[src/rtl/uart_pkg.sv]
// Shared constants and serializer state type for the buffered UART transmitter.
package uart_pkg;
  localparam int DATA_BITS = 8;
  localparam logic [13:0] BAUD_DIV_DEFAULT = 14'd9999;

  typedef enum logic [1:0] {IDLE, START, DATA, STOP} tx_state_e;
endpackage

[src/rtl/tx_fifo.sv]
// Byte FIFO with first-word-fall-through read data and registered status flags.
module tx_fifo
  import uart_pkg::*;
#(
  parameter int DEPTH = 16
) (
  input  logic                   clk,
  input  logic                   rst,
  input  logic                   wr_en,
  input  logic [DATA_BITS-1:0]   wr_data,
  input  logic                   rd_en,
  output logic [DATA_BITS-1:0]   rd_data,
  output logic                   full,
  output logic                   empty,
  output logic [$clog2(DEPTH):0] count,
  output logic                   overflow
);
  localparam int AW = $clog2(DEPTH);
  localparam logic [AW:0] FULL_CNT = (AW + 1)'(DEPTH);

  logic [DATA_BITS-1:0] mem [DEPTH];
  logic [AW-1:0]        wr_ptr;
  logic [AW-1:0]        rd_ptr;
  logic [AW:0]          count_n;
  logic                 push;
  logic                 pop;

  // A full FIFO rejects the write even when a pop frees a slot in the same cycle.
  assign push = wr_en && !full;
  assign pop  = rd_en && !empty;

  always_comb begin
    count_n = count;
    if (push && !pop) begin
      count_n = count + 1'b1;
    end else if (!push && pop) begin
      count_n = count - 1'b1;
    end
  end

  always_ff @(posedge clk) begin
    if (rst) begin
      wr_ptr   <= '0;
      rd_ptr   <= '0;
      count    <= '0;
      full     <= 1'b0;
      empty    <= 1'b1;
      overflow <= 1'b0;
    end else begin
      if (push) wr_ptr <= wr_ptr + 1'b1;
      if (pop)  rd_ptr <= rd_ptr + 1'b1;
      count    <= count_n;
      full     <= (count_n == FULL_CNT);
      empty    <= (count_n == '0);
      overflow <= wr_en && full;
    end
  end

  always_ff @(posedge clk) begin
    if (push && !rst) begin
      mem[wr_ptr] <= wr_data;
    end
  end

  assign rd_data = mem[rd_ptr];
endmodule

[src/rtl/uart_tx_fifo.sv]
// UART transmitter (8N1) fed by a byte FIFO; frames run back-to-back while data is queued.
module uart_tx_fifo
  import uart_pkg::*;
#(
  parameter int           N        = 14,
  parameter logic [N-1:0] BAUD_DIV = N'(BAUD_DIV_DEFAULT),
  parameter int           DEPTH    = 16
) (
  input  logic                   Clk_100M,
  input  logic                   Reset,
  input  logic [7:0]             Wr_Data,
  input  logic                   Wr_En,
  output logic                   Full,
  output logic                   Empty,
  output logic [$clog2(DEPTH):0] Count,
  output logic                   Overflow,
  output logic                   Busy,
  output logic                   Tx
);
  localparam int BW = $clog2(DATA_BITS);
  localparam logic [BW-1:0] LAST_BIT = BW'(DATA_BITS - 1);

  tx_state_e            state, state_n;
  logic [N-1:0]         baud_cnt, baud_n;
  logic [BW-1:0]        bit_idx, bit_n;
  logic [DATA_BITS-1:0] shift, shift_n;
  logic [DATA_BITS-1:0] head;
  logic                 pop;
  logic                 tx_bit;
  logic                 baud_done;

  tx_fifo #(.DEPTH(DEPTH)) u_fifo (
    .clk      (Clk_100M),
    .rst      (Reset),
    .wr_en    (Wr_En),
    .wr_data  (Wr_Data),
    .rd_en    (pop),
    .rd_data  (head),
    .full     (Full),
    .empty    (Empty),
    .count    (Count),
    .overflow (Overflow)
  );

  assign baud_done = (baud_cnt == BAUD_DIV);

  always_comb begin
    state_n = state;
    baud_n  = baud_cnt;
    bit_n   = bit_idx;
    shift_n = shift;
    pop     = 1'b0;
    tx_bit  = 1'b1;
    case (state)
      IDLE: begin
        if (!Empty) begin
          pop     = 1'b1;
          shift_n = head;
          baud_n  = '0;
          state_n = START;
        end
      end
      START: begin
        tx_bit = 1'b0;
        if (baud_done) begin
          baud_n  = '0;
          bit_n   = '0;
          state_n = DATA;
        end else begin
          baud_n = baud_cnt + 1'b1;
        end
      end
      DATA: begin
        tx_bit = shift[0];
        if (baud_done) begin
          baud_n  = '0;
          shift_n = {1'b0, shift[DATA_BITS-1:1]};
          if (bit_idx == LAST_BIT) begin
            state_n = STOP;
          end else begin
            bit_n = bit_idx + 1'b1;
          end
        end else begin
          baud_n = baud_cnt + 1'b1;
        end
      end
      STOP: begin
        // Chain straight into the next start bit when another byte is waiting.
        if (baud_done) begin
          baud_n = '0;
          if (!Empty) begin
            pop     = 1'b1;
            shift_n = head;
            state_n = START;
          end else begin
            state_n = IDLE;
          end
        end else begin
          baud_n = baud_cnt + 1'b1;
        end
      end
      default: state_n = IDLE;
    endcase
  end

  // Tx is re-timed through a flop, so the line lags the state by one clock.
  always_ff @(posedge Clk_100M) begin
    if (Reset) begin
      state    <= IDLE;
      baud_cnt <= '0;
      bit_idx  <= '0;
      Busy     <= 1'b0;
      Tx       <= 1'b1;
    end else begin
      state    <= state_n;
      baud_cnt <= baud_n;
      bit_idx  <= bit_n;
      Busy     <= (state_n != IDLE);
      Tx       <= tx_bit;
    end
  end

  always_ff @(posedge Clk_100M) begin
    shift <= shift_n;
  end
endmodule

[config.mk]
export PLATFORM = asap7
export DESIGN_NAME = uart_tx_fifo
export DESIGN_NICKNAME = d
export VERILOG_FILES = /design/src/rtl/uart_pkg.sv /design/src/rtl/tx_fifo.sv /design/src/rtl/uart_tx_fifo.sv
export SDC_FILE = /design/constraint.sdc
export NUM_CORES = 1
export LEC_CHECK = 0
export ABC_AREA = 1
export ABC_CLOCK_PERIOD_IN_PS = 720
export BUFFER_PORTS_ARGS = -buffer_cell BUFx2_ASAP7_75t_R
export CORE_ASPECT_RATIO = 0.5
export CORE_MARGIN = 1
export CORE_UTILIZATION = 33
export CORNER = WC
export DETAILED_ROUTE_END_ITERATION = 8
export PLACE_DENSITY = 0.48
export SYNTH_ARGS = -nofsm -noshare
export SYNTH_HDL_FRONTEND = slang
export SYNTH_SLANG_ARGS = --single-unit
[constraint.sdc]
# times in ps, capacitances in fF
create_clock -name Clk_100M -period 720 [get_ports Clk_100M]
set_clock_uncertainty 10 [all_clocks]
set_input_delay 72 -clock Clk_100M [delete_from_list [all_inputs] [get_ports Clk_100M]]
set_output_delay 72 -clock Clk_100M [all_outputs]
set_load 2 [all_outputs]
==> results.tsv, run 1 <==
metric	value	unit
Max Slew Vio Count	0	
Pwr Density	6560	mW/mm^2
post-route insts no fill	1090	
Clock power frac	30.7	%
CP most frequent cell	NOR2x2	
Final Critical Period	542	ps
Clock H-tree levels	4	
yosys warns	1	
RSZ-0062 raised after global routing	false	
DRT antenna net count	0	
M4 WL	129	um
post_cts resized	0	
Pint	0.591	mW
Clock Path Buffers	2	
routed len/inst	2.41	um
register area share after synthesis	40.9	%
router iterations before antenna repair	3	
P&R area growth vs syn	5.85	%
DR DRC count	0	
Cells after Synth	986	
Worst Path Required	794	ps
Hold Slack	4.80	ps
count leader, synth	DFFHQNx1	
FMAX	1840	MHz
M3 wire length	1.20	mm
TritonCTS sink count	177	
Placed Area	125	sq um
Final Cell Area	133	sq um
gr ovfl total	0	
layout cell share with drive strength beyond 1	28.2	%
Die W	29.6	um
Final Wtd Congestion	0.552	
Via density	7.40	
Syn Std Cell Area	126	sq um
worst ir drop on vdd	1.96	mV
Reg clk slew, reported paths	21	ps
Comb pwr share	33.1	%
Avg Inst Size Synth	0.128	sq um
initial DRC count	176	
net switching power	0.284	mW
critical path class	register to register	
CP cell instances	INVx2 -> NOR2x2 -> NOR2x2 -> AND2x4 -> INVx4 -> AO21x1 -> INVx1 -> OA21x2 -> AOI22x1	
max cap viols	0	
Diodes inserted	0	
Final #Nets	962	
Core Footprint	373	sq um
Most used DFF post-synth	DFFHQNx1	
worst-margin pin slew	260	ps
area leader, netlist	DFFHQNx1	
synth cell count leaders	DFFHQNx1 (177), NAND2x1 (148), OA21x2 (146), AO21x1 (124), INVx1 (64)	
Die Y	15.8	um
Clk Latency, worst-skew pair	119	ps
die area	469	sq um
largest cells by area after synthesis	DFFHQNx1 (41%), OA21x2 (12%), NAND2x1 (10%), AO21x1 (8.6%), AOI21x1 (3.3%)	
CP startpoint kind	register	
part of the cycle the worst path needs	75.3	%
Cell variety after synth	38	
Top Family by Delay on Critical Path	compound AO/OA/AOI/OAI gates	
M2 Wirelength	1.25	mm
Final Hold Vio Count	0	
I/O pins	21	
share of the synthesized area in the top cell type	40.9	%
crit path capture type	register	
status	finished clean	
Port Buffer Count	20	
Synth Register Bits	177	
via count	8066	
total CTS buffers	17	
Max FO, Critical Path	8	
highest routing layer actually used	M5	
Crit path largest cell delay	118	ps
endpoints failing setup	0	
aggregate routed wire length	2.63	mm
vias in the first global route	7339	
slowest cell on the critical path	DFFHQNx1	
Rows	50	
worst min path class	input pin to register	
clk root buf	BUFx8	
initial core utilization	33.9	%
largest net degree at the start of global routing	61	
DP Wirelength	1.69	mm
gr usage total	6.91	%
CP arrival	616	ps
Slew Limit Headroom	18.9	%
CTS tree	done	
global-route wire length before repair	4.00	mm
placed instance count	1057	
WP buf/inv	3	
Post-synth ARST share	0	%
post-synth net total	997	
Leakage Power	1730	nW
Seq pwr share	36.2	%
Sw Share	32.4	%
setup TNS	0	ps
Tot Pwr	0.876	mW
[tightest hold or removal path, stage by stage]
cell and delay (ps):
BUFx2 26, INVx5 23, AND3x1 31
[placed cells by master, fill, tap and decap left out, drive strengths merged]
master	n
AOI211	2
AOI21	36
DFFHQN	177
AO21	125
CKINVDC	2
INV	78
NOR2	53
OAI22	2
AOI221	2
OA22	1
AOI22	7
OA21	146
AND4	4
AO32	1
AND3	23
OR2	2
AO22	1
OR3	38
OR4	2
NAND2	152
NAND3	4
XOR2	7
OAI21	16
OA211	12
NOR3	2
BUF	53
AND2	16
[power by group through the flow]
stage | clock network (mW) | registers (mW) | logic [mW]
2_1_floorplan | 0 | 0.318 | 0.262
3_3_place_gp | 0 | 0.324 | 0.291
3_5_place_dp | 0 | 0.324 | 0.292
4_1_cts | 0.272 | 0.317 | 0.293
5_1_grt | 0.280 | 0.319 | 0.306
6_report | 0.269 | 0.317 | 0.290
[repair_timing]
item / CTS / global route
setup buffers: 0 / 0
hold endpoints to repair: 1 / 0
hold buffers: 1 / 0
setup endpoints to repair: 0 / 0
[metal layers]
layer  up-vias  track usage [%]
M5           0             1.62
M2        4583             17.2
M7           -                0
M6           0                0
M3         243             13.1
M4          36             1.69
M1        3204                -
[cell families after synthesis]
family,after synthesis,synth area share [%]
compound gates,351,28.4
xor+xnor,7,0.890
flops,177,40.9
buf+inv,155,8.01
simple gates,296,21.8
[state kept, by name, indices dropped and copies added, names as in the netlist, named ones only]
register         flops
u_fifo.mem         128
baud_cnt            14
shift                8
u_fifo.count         5
u_fifo.rd_ptr        4
u_fifo.wr_ptr        4
bit_idx              3
state                2
Busy                 1
Tx                   1
u_fifo.empty         1
u_fifo.full          1
u_fifo.overflow      1
[stage by stage]
| stage | worst slack (ps) | utilization [%] |
|---|---|---|
| global route | 157 | 35.8 |
| global placement | 187 | 33.6 |
| detailed placement | 189 | 33.6 |
| floorplan | 226 | - |
| finish | 178 | 35.8 |
| CTS | 179 | 35.8 |
[path summary, 6_finish.rpt]
path	from	endpoint	slack, ps	cells after the start
worst min-delay path	Reset	baud_cnt[11]	5	3
worst max register to register	state[1]	shift[5]	178	9
worst min register to register	shift[5]	shift[5]	67	1
worst max-delay path	state[1]	shift[5]	178	9
[area by class of cell]
class,count,area [sq um]
multi-input cells,654,64.4
well taps,126,3.67
fillers,1767,239
repair buffers,30,2.32
inverters,71,3.32
flip-flops and latches,177,51.7
clock buffers,23,6.78
clock inverters,9,1.34
No activity file was read; power rests on OpenSTA's default activity.
==> inputs of run 2 (changes only) <==
--- a/config.mk
+++ b/config.mk
@@ -5,15 +5,15 @@
 export SDC_FILE = /design/constraint.sdc
 export NUM_CORES = 1
 export LEC_CHECK = 0
-export ABC_AREA = 1
-export ABC_CLOCK_PERIOD_IN_PS = 720
+export ABC_AREA = 0
+export ABC_CLOCK_PERIOD_IN_PS = 460
 export BUFFER_PORTS_ARGS = -buffer_cell BUFx2_ASAP7_75t_R
 export CORE_ASPECT_RATIO = 0.5
 export CORE_MARGIN = 1
 export CORE_UTILIZATION = 33
 export CORNER = WC
 export DETAILED_ROUTE_END_ITERATION = 8
-export PLACE_DENSITY = 0.48
+export PLACE_DENSITY = 0.49
 export SYNTH_ARGS = -nofsm -noshare
 export SYNTH_HDL_FRONTEND = slang
 export SYNTH_SLANG_ARGS = --single-unit
==> constraint.sdc (replaced) <==
# times in ps, capacitances in fF
create_clock -name Clk_100M -period 460 [get_ports Clk_100M]
set_clock_uncertainty 10 [all_clocks]
set_input_delay 46 -clock Clk_100M [delete_from_list [all_inputs] [get_ports Clk_100M]]
set_output_delay 46 -clock Clk_100M [all_outputs]
set_load 2 [all_outputs]
==> run 2 against run 1 <==
  * The run now ends with negative setup slack unresolved
  * Die area decreased by 0.66%
  * First-iteration DRC count decreased by 19%
  * Flip-flop and latch count unchanged
  * Power increased by 37%
  * Critical path type unchanged
  * Largest power group unchanged
==> results.tsv, run 2 <==
metric	value	unit	change
TritonCTS sink count	177		unchanged
aggregate routed wire length	2.61	mm	-0.61%
Leakage Power	1810	nW	+4.5%
yosys warns	1		unchanged
gr usage total	6.93	%	+0.021 points
Max FO, Critical Path	5		-3
Top Family by Delay on Critical Path	simple AND/OR/NAND/NOR gates		
pre-CTS WS	-9.55	ps	-199 ps
endpoints failing setup	5		+5
Core Footprint	371	sq um	-0.39%
CP arrival	557	ps	-59 ps
Largest Register	u_fifo.mem		
Fillers	1796		+1.6%
count leader, synth	DFFHQNx1		
Cells after Synth	997		+1.1%
final worst slack	-2.50	ps	-180 ps
die area	466	sq um	-0.66%
area leader, netlist	DFFHQNx1		
main combinational cell family by area after synthesis	compound AO/OA/AOI/OAI gates		
DRT antenna net count	0		unchanged
r2r endpoint	shift[2]		
post-synth net total	1008		+1.1%
Crit path largest cell delay	81	ps	-37 ps
Rows	50		unchanged
top flop regs	u_fifo.mem: 128 flops, baud_cnt: 14 flops, shift: 8 flops		
Reg clk slew, reported paths	25	ps	+4 ps
Max Slew Vio Count	0		unchanged
Avg Inst Size Synth	0.126	sq um	-1.8%
violated checks	negative setup slack		
FMAX	2160	MHz	+17%
Clk Latency, worst-skew pair	118	ps	about the same
largest net degree at the start of global routing	26		-57%
slowest cell on the critical path	DFFHQNx1		
most common cell after layout, fill and taps aside	DFFHQNx1		
synth cell count leaders	DFFHQNx1 (177), NAND2x1 (136), AO21x1 (95), INVx1 (94), OA21x2 (88)		
Synth Register Bits	177		unchanged
adder-cell share of the synthesized area	0	%	unchanged
P&R area growth vs syn	12.2	%	
Reg2Reg Setup Slack	-3	ps	-180 ps
Cell variety after synth	31		-18%
Most used DFF post-synth	DFFHQNx1		
share of the synthesized area in the top cell type	41.2	%	+0.30 points
Final Hold Vio Count	0		unchanged
Die W	29.5	um	-0.34%
storage element area	51.7	sq um	about the same
post-synthesis simple-gate area fraction	24.6	%	+2.8 points
CP Depth	8		-1
Pwr Density	8520	mW/mm^2	+30%
router iterations before antenna repair	3		unchanged
Clock Path Buffers	2		unchanged
total CTS buffers	17		unchanged
initial core utilization	33.7	%	-0.11 points
Placed Area	130	sq um	+4.0%
Via density	7.19		-2.8%
WP buf/inv	2		-1
CTS tree	done		
xor and xnor fraction of the mapped netlist area	0.641	%	-0.25 points
layout cell share with drive strength beyond 1	32.7	%	+4.5 points
Die Y	15.8	um	-0.32%
Slew Limit Headroom	42.2	%	+23 points
crit path launch	baud_cnt[1]		
Tot Pwr	1.20	mW	+37%
register area share after synthesis	41.2	%	+0.30 points
DP Wirelength	1.76	mm	+4.2%
CP startpoint kind	register		
largest cells by area after synthesis	DFFHQNx1 (41%), NAND2x1 (9.5%), OA21x2 (7.2%), AO21x1 (6.6%), OA211x2 (6.4%)		
reg2reg path depth	8		-1
worst min path class	input pin to register		
RSZ-0062 raised after global routing	true		
area of the multi-input gates	64.3	sq um	-0.14%
critical path class	register to register		
vias in the first global route	7778		+6.0%
Final Wtd Congestion	0.548		-0.73%
part of the cycle the worst path needs	101	%	+25 points
Post-synth ARST share	0	%	unchanged
max reg flops	128		unchanged
clk root buf	BUFx8		
Clock H-tree levels	4		unchanged
global-route wire length before repair	4.04	mm	+1.0%
Worst Path Required	554	ps	-239 ps
worst-margin pin slew	185	ps	-74.7 ps
initial DRC count	143		-19%
status	complete, but fails checks		
reg2reg start	baud_cnt[1]		
routed len/inst	2.21	um	-8.2%
I/O pins	21		unchanged
via count	8486		+5.2%
Final Cell Area	140	sq um	+5.2%
Diodes inserted	0		unchanged
crit path capture type	register		
compound-gate portion of the synthesized area	26.0	%	-2.4 points
worst ir drop on vdd	3.59	mV	+83%
Port Buffer Count	20		unchanged
max cap viols	0		unchanged
Final Critical Period	463	ps	-79.6 ps
setup TNS	-5.78	ps	-5.78 ps
gr ovfl total	0		unchanged
Syn Std Cell Area	125	sq um	-0.73%
DR DRC count	0		unchanged
CP cell instances	OR4x1 -> OR5x1 -> BUFx3 -> OA31x2 -> OAI22x1 -> BUFx6f -> OAI21x1 -> OA22x2		
worst setup path end	shift[2]		
Final #Nets	1052		+9.4%
most frequent cells in the layout	DFFHQNx1 (174), NAND2x1 (135), AO21x1 (95), INVx1 (93), OA21x2 (88)		
run 2: cell types whose count changed after synthesis, moves of 13 or more:
cell     change
OA21x2      -58
OA211x2     +57
NOR2x1      +35
INVx1       +30
AO21x1      -29
AOI21x1     -22
BUFx3       -17
BUFx2       +14
OR2x2       +13
run 2: worst min-delay path by stage:
stage                                   to  depth (start not counted)       start
after floorplan            u_fifo.overflow                          1       Wr_En
after global placement            shift[6]                          1    shift[6]
after detailed placement          shift[5]                          1    shift[5]
after CTS                  u_fifo.overflow                          4       Wr_En
after global routing      u_fifo.mem[4][7]                          3  Wr_Data[7]
final                     u_fifo.mem[4][6]                          3  Wr_Data[6]
run 2: timing repair:
item                       CTS  global route
hold buffers                10             1
pin swaps                    3             3
cloned                       1             0
gates resized for setup      4             7
setup endpoints to repair   12            15
hold endpoints to repair   112             1
setup buffers                2             1
run 2: worst min-delay path, delay by kind of cell:
| kind | cells | cell delay [ps] |
|---|---|---|
| buf+inv | 2 | 75 |
| compound gates | 1 | 46 |
run 2: stage by stage:
stage | std cells | util (%) | hold WS (ps)
after floorplan | 997 | - | 39.9
after global placement | 1133 | 35.1 | 67.6
after detailed placement | 1133 | 35.1 | 66.7
after CTS | 1178 | 37.7 | 0.132
after global routing | 1180 | 37.9 | 16.8
final | 1180 | 37.9 | 18.2
run 2: kinds of logic after synthesis:
kind of cell / count (synthesis)
AOI/OAI and AO/OA: 306
xor gates and xnor gates: 5
buffers and inverters: 167
DFF: 177
and+or+nand+nor: 342
run 2: final cells by class:
class	count	share of cell area, %
Sequential cell	177	36.8
Clock buffer	21	4.37
Timing Repair Buffer	97	5.67
Tap cell	126	2.62
Clock inverter	11	1.76
Multi-Input combinational cell	653	45.8
Inverter	95	3.02
run 2: layer usage:
metal  share of wire, %  track usage (%)  vias up  wire length [um]
M2                   48             17.5     4761              1250
M7                    0                0        -                 0
M5                  1.6             1.51        0                42
M3                   46             13.1      257              1190
M6                    0                0        0                 0
M1                    -                -     3430                 -
M4                  4.7             1.60       38               123
run 2: where the power goes:
part           internal (mW)  switching, mW
clock network          0.238          0.168
registers              0.438         0.0345
logic                  0.164          0.153
==> inputs of run 3 (changes only) <==
--- a/config.mk
+++ b/config.mk
@@ -13,7 +13,10 @@
 export CORE_UTILIZATION = 33
 export CORNER = WC
 export DETAILED_ROUTE_END_ITERATION = 8
+export MAX_ROUTING_LAYER = M5
 export PLACE_DENSITY = 0.49
 export SYNTH_ARGS = -nofsm -noshare
 export SYNTH_HDL_FRONTEND = slang
+export SYNTH_HIERARCHICAL = 1
+export SYNTH_MINIMUM_KEEP_SIZE = 0
 export SYNTH_SLANG_ARGS = --single-unit
==> run 3 against run 2 <==
  * The flow still finishes with violations (negative setup slack)
  * Flip-flop and latch count unchanged
  * Non-clock buffer count grew 26
  * Via count rose by 6.3%
  * Routed wire length is 15% higher
  * Hold slack got worse by 15 ps
  * Sequential power is essentially flat
  * First-iteration DRC count grew 94%
  * Register-to-register slack worse by 28 ps
  * Global-route usage increased by 3.0 points
  * Largest power group unchanged
  * Highest routed layer unchanged
==> results.tsv, run 3 <==
metric	value	unit	change
initial DRC count	277		+94%
Avg Inst Size Synth	0.124	sq um	-1.4%
Reg clk slew, reported paths	22	ps	-3 ps
routed len/inst	2.42	um	+9.6%
CP arrival	583	ps	+27 ps
RSZ-0062 raised after global routing	true		
CP most frequent cell	AO32x1		
critical path class	register to register		
Syn Std Cell Area	127	sq um	+1.8%
DRT antenna net count	0		unchanged
Clk Latency, worst-skew pair	118	ps	about the same
max reg flops	128		unchanged
final worst slack	-30.3	ps	-27.8 ps
hold wc startpoint	Wr_Data[2]		
Final Hold Vio Count	0		unchanged
Hold Slack	3.53	ps	-14.7 ps
most frequent cells in the layout	DFFHQNx1 (176), INVx1 (151), NAND2x1 (125), BUFx2 (92), OA21x2 (87)		
via count	9019		+6.3%
crit path capture type	register		
Die W	29.8	um	+0.84%
pre-CTS WS	-56.5	ps	-47.0 ps
endpoints failing setup	22		+17
share of the synthesized area in the top cell type	40.5	%	-0.73 points
top flop regs	u_fifo/mem: 128 flops, baud_cnt: 14 flops, shift: 8 flops		
I/O pins	21		unchanged
total CTS buffers	17		unchanged
setup TNS	-416	ps	-411 ps
Port Buffer Count	20		unchanged
FMAX	2040	MHz	-5.7%
global-route wire length before repair	4.47	mm	+11%
violated checks	negative setup slack		
reg2reg path depth	7		-1
count leader, synth	DFFHQNx1		
Crit path largest cell delay	134	ps	+53 ps
area leader, netlist	DFFHQNx1		
router iterations before antenna repair	4		+1
yosys warns	33		+32
Die Y	15.9	um	+0.79%
r2r endpoint	shift[3]		
Clock H-tree levels	4		unchanged
hold endpoint	u_fifo/mem[14][2]		
Reg2Reg Setup Slack	-30	ps	-28 ps
DP Wirelength	1.96	mm	+11%
vias in the first global route	8105		+4.2%
Clock Path Buffers	2		unchanged
initial core utilization	33.3	%	-0.39 points
max cap viols	0		unchanged
clk root buf	BUFx8		
gr usage total	9.95	%	+3.0 points
slowest cell on the critical path	DFFHQNx3		
part of the cycle the worst path needs	107	%	+6.0 points
worst-margin pin slew	183	ps	-2.04 ps
Core Footprint	382	sq um	+3.0%
Final #Nets	1104		+4.9%
Max Slew Vio Count	0		unchanged
Worst Path Required	553	ps	about the same
Most used DFF post-synth	DFFHQNx1		
Final Wtd Congestion	0.611		+11%
layout cell share with drive strength beyond 1	35.1	%	+2.3 points
Leakage Power	2000	nW	+11%
gr ovfl total	0		unchanged
cell count of the worst hold path	2		-1
Cells after Synth	1029		+3.2%
aggregate routed wire length	2.99	mm	+15%
Post-synth ARST share	0	%	unchanged
TritonCTS sink count	177		unchanged
Largest Register	u_fifo/mem		
P&R area growth vs syn	15.0	%	
post-synth net total	1040		+3.2%
Diodes inserted	0		unchanged
Fillers	1780		-0.89%
largest cells by area after synthesis	DFFHQNx1 (40%), NAND2x1 (8.6%), OA21x2 (7.0%), OA211x2 (6.1%), INVx1 (5.2%)		
Via density	7.31		+1.6%
Pwr Density	8110	mW/mm^2	-4.7%
die area	474	sq um	+1.6%
Final Critical Period	490	ps	+27.8 ps
CP startpoint kind	register		
worst min path class	input pin to register		
Max FO, Critical Path	6		+1
worst ir drop on vdd	2.92	mV	-19%
synth cell count leaders	DFFHQNx1 (177), INVx1 (151), NAND2x1 (126), OA21x2 (87), OA211x2 (67)		
CTS tree	done		
most common cell after layout, fill and taps aside	DFFHQNx1		
largest net degree at the start of global routing	33		+27%
CP cell instances	BUFx6f -> BUFx16f -> OA211x2 -> OA33x2 -> AND2x4 -> AO32x1 -> AO32x1		
Cell variety after synth	40		+29%
Util after Layout	38.3	%	+0.47 points
Synth Register Bits	177		unchanged
Slew Limit Headroom	42.9	%	+0.64 points
Rows	51		+2.0%
register area share after synthesis	40.5	%	-0.73 points
DR DRC count	0		unchanged
status	complete, but fails checks		
[run 3: cell types whose count changed in the layout (fill, tap and decap cells not counted), moves of 12 or more]
| cell | previous run | this run |
|---|---|---|
| BUFx2 | 73 | 92 |
| OAI21x1 | 23 | 6 |
| BUFx12f | 0 | 12 |
| OR3x1 | 38 | 65 |
| NOR2x1 | 79 | 16 |
| AND3x1 | 21 | 66 |
| AO21x1 | 95 | 63 |
| AND2x4 | 1 | 13 |
| AO32x1 | 1 | 14 |
| OA33x2 | 0 | 16 |
| AND2x2 | 25 | 13 |
| INVx1 | 93 | 151 |
[run 3: critical path, delay by kind of cell (launching register included)]
kind	cells	cell delay, ps
and+or+nand+nor	1	37
AOI/OAI and AO/OA	4	209
buffers and inverters	2	85
DFF	1	134
[run 3: metrics by stage]
step           area [sq um]  power, mW  cells
2_1_floorplan           128      0.696   1029
3_3_place_gp            132      0.726   1171
3_5_place_dp            132      0.726   1171
4_1_cts                 145       1.19   1228
5_1_grt                 147       1.22   1234
6_report                147       1.19   1234
[run 3: cells by family after synthesis]
group / Yosys count / synth area share (%)
flip-flops: 177 / 40.5
buffers and inverters: 231 / 10.6
XOR/XNOR: 7 / 0.881
AND/OR/NAND/NOR: 340 / 24.7
AO/OA/AOI/OAI: 274 / 23.4
[run 3: repair_timing]
item / in CTS / in global routing
setup endpoints to repair: 22 / 22
setup buffers: 8 / 0
hold buffers: 11 / 0
pin swaps: 18 / 13
resized for setup: 33 / 13
hold endpoints to repair: 18 / 0
gates cloned: 6 / 6
[run 3: area by class of cell]
cell class                 count  area (sq um)  area share, %
tap                          128          3.73           2.55
timing repair buffer         123          12.4           8.48
clock buffer                  23          7.70           5.25
multi-input combinational    621          63.0           43.0
sequential                   177          51.6           35.3
inverter                     153          6.72           4.59
clock inverter                 9          1.25          0.856
[run 3: report_power, final]
part	switching (mW)	internal, mW
clock network	0.162	0.295
logic	0.119	0.140
registers	0.0286	0.442
[run 3: worst max-delay path by stage]
| stage | startpoint | depth (start not counted) | to | slack, ps |
|---|---|---|---|---|
| 2_1_floorplan | baud_cnt[0] | 11 | u_fifo/empty | -125 |
| 5_1_grt | baud_cnt[3] | 10 | u_fifo/full | -42 |
| 6_report | register | 7 | shift[3] | -30 |
| 3_3_place_gp | baud_cnt[4] | 9 | u_fifo/count[0] | -53 |
| 4_1_cts | baud_cnt[0] | 10 | u_fifo/full | -23 |
| 3_5_place_dp | baud_cnt[12] | 9 | u_fifo/empty | -57 |
[run 3: routing by layer]
metal  track usage [%]  vias up  routed length, um
M1                   -     3618                  -
M2                19.4     4957               1410
M3                14.2      403               1340
M4                2.21       41                199
M5                1.37        0                 41
M6                   -        0                  0
M7                   -        -                  0
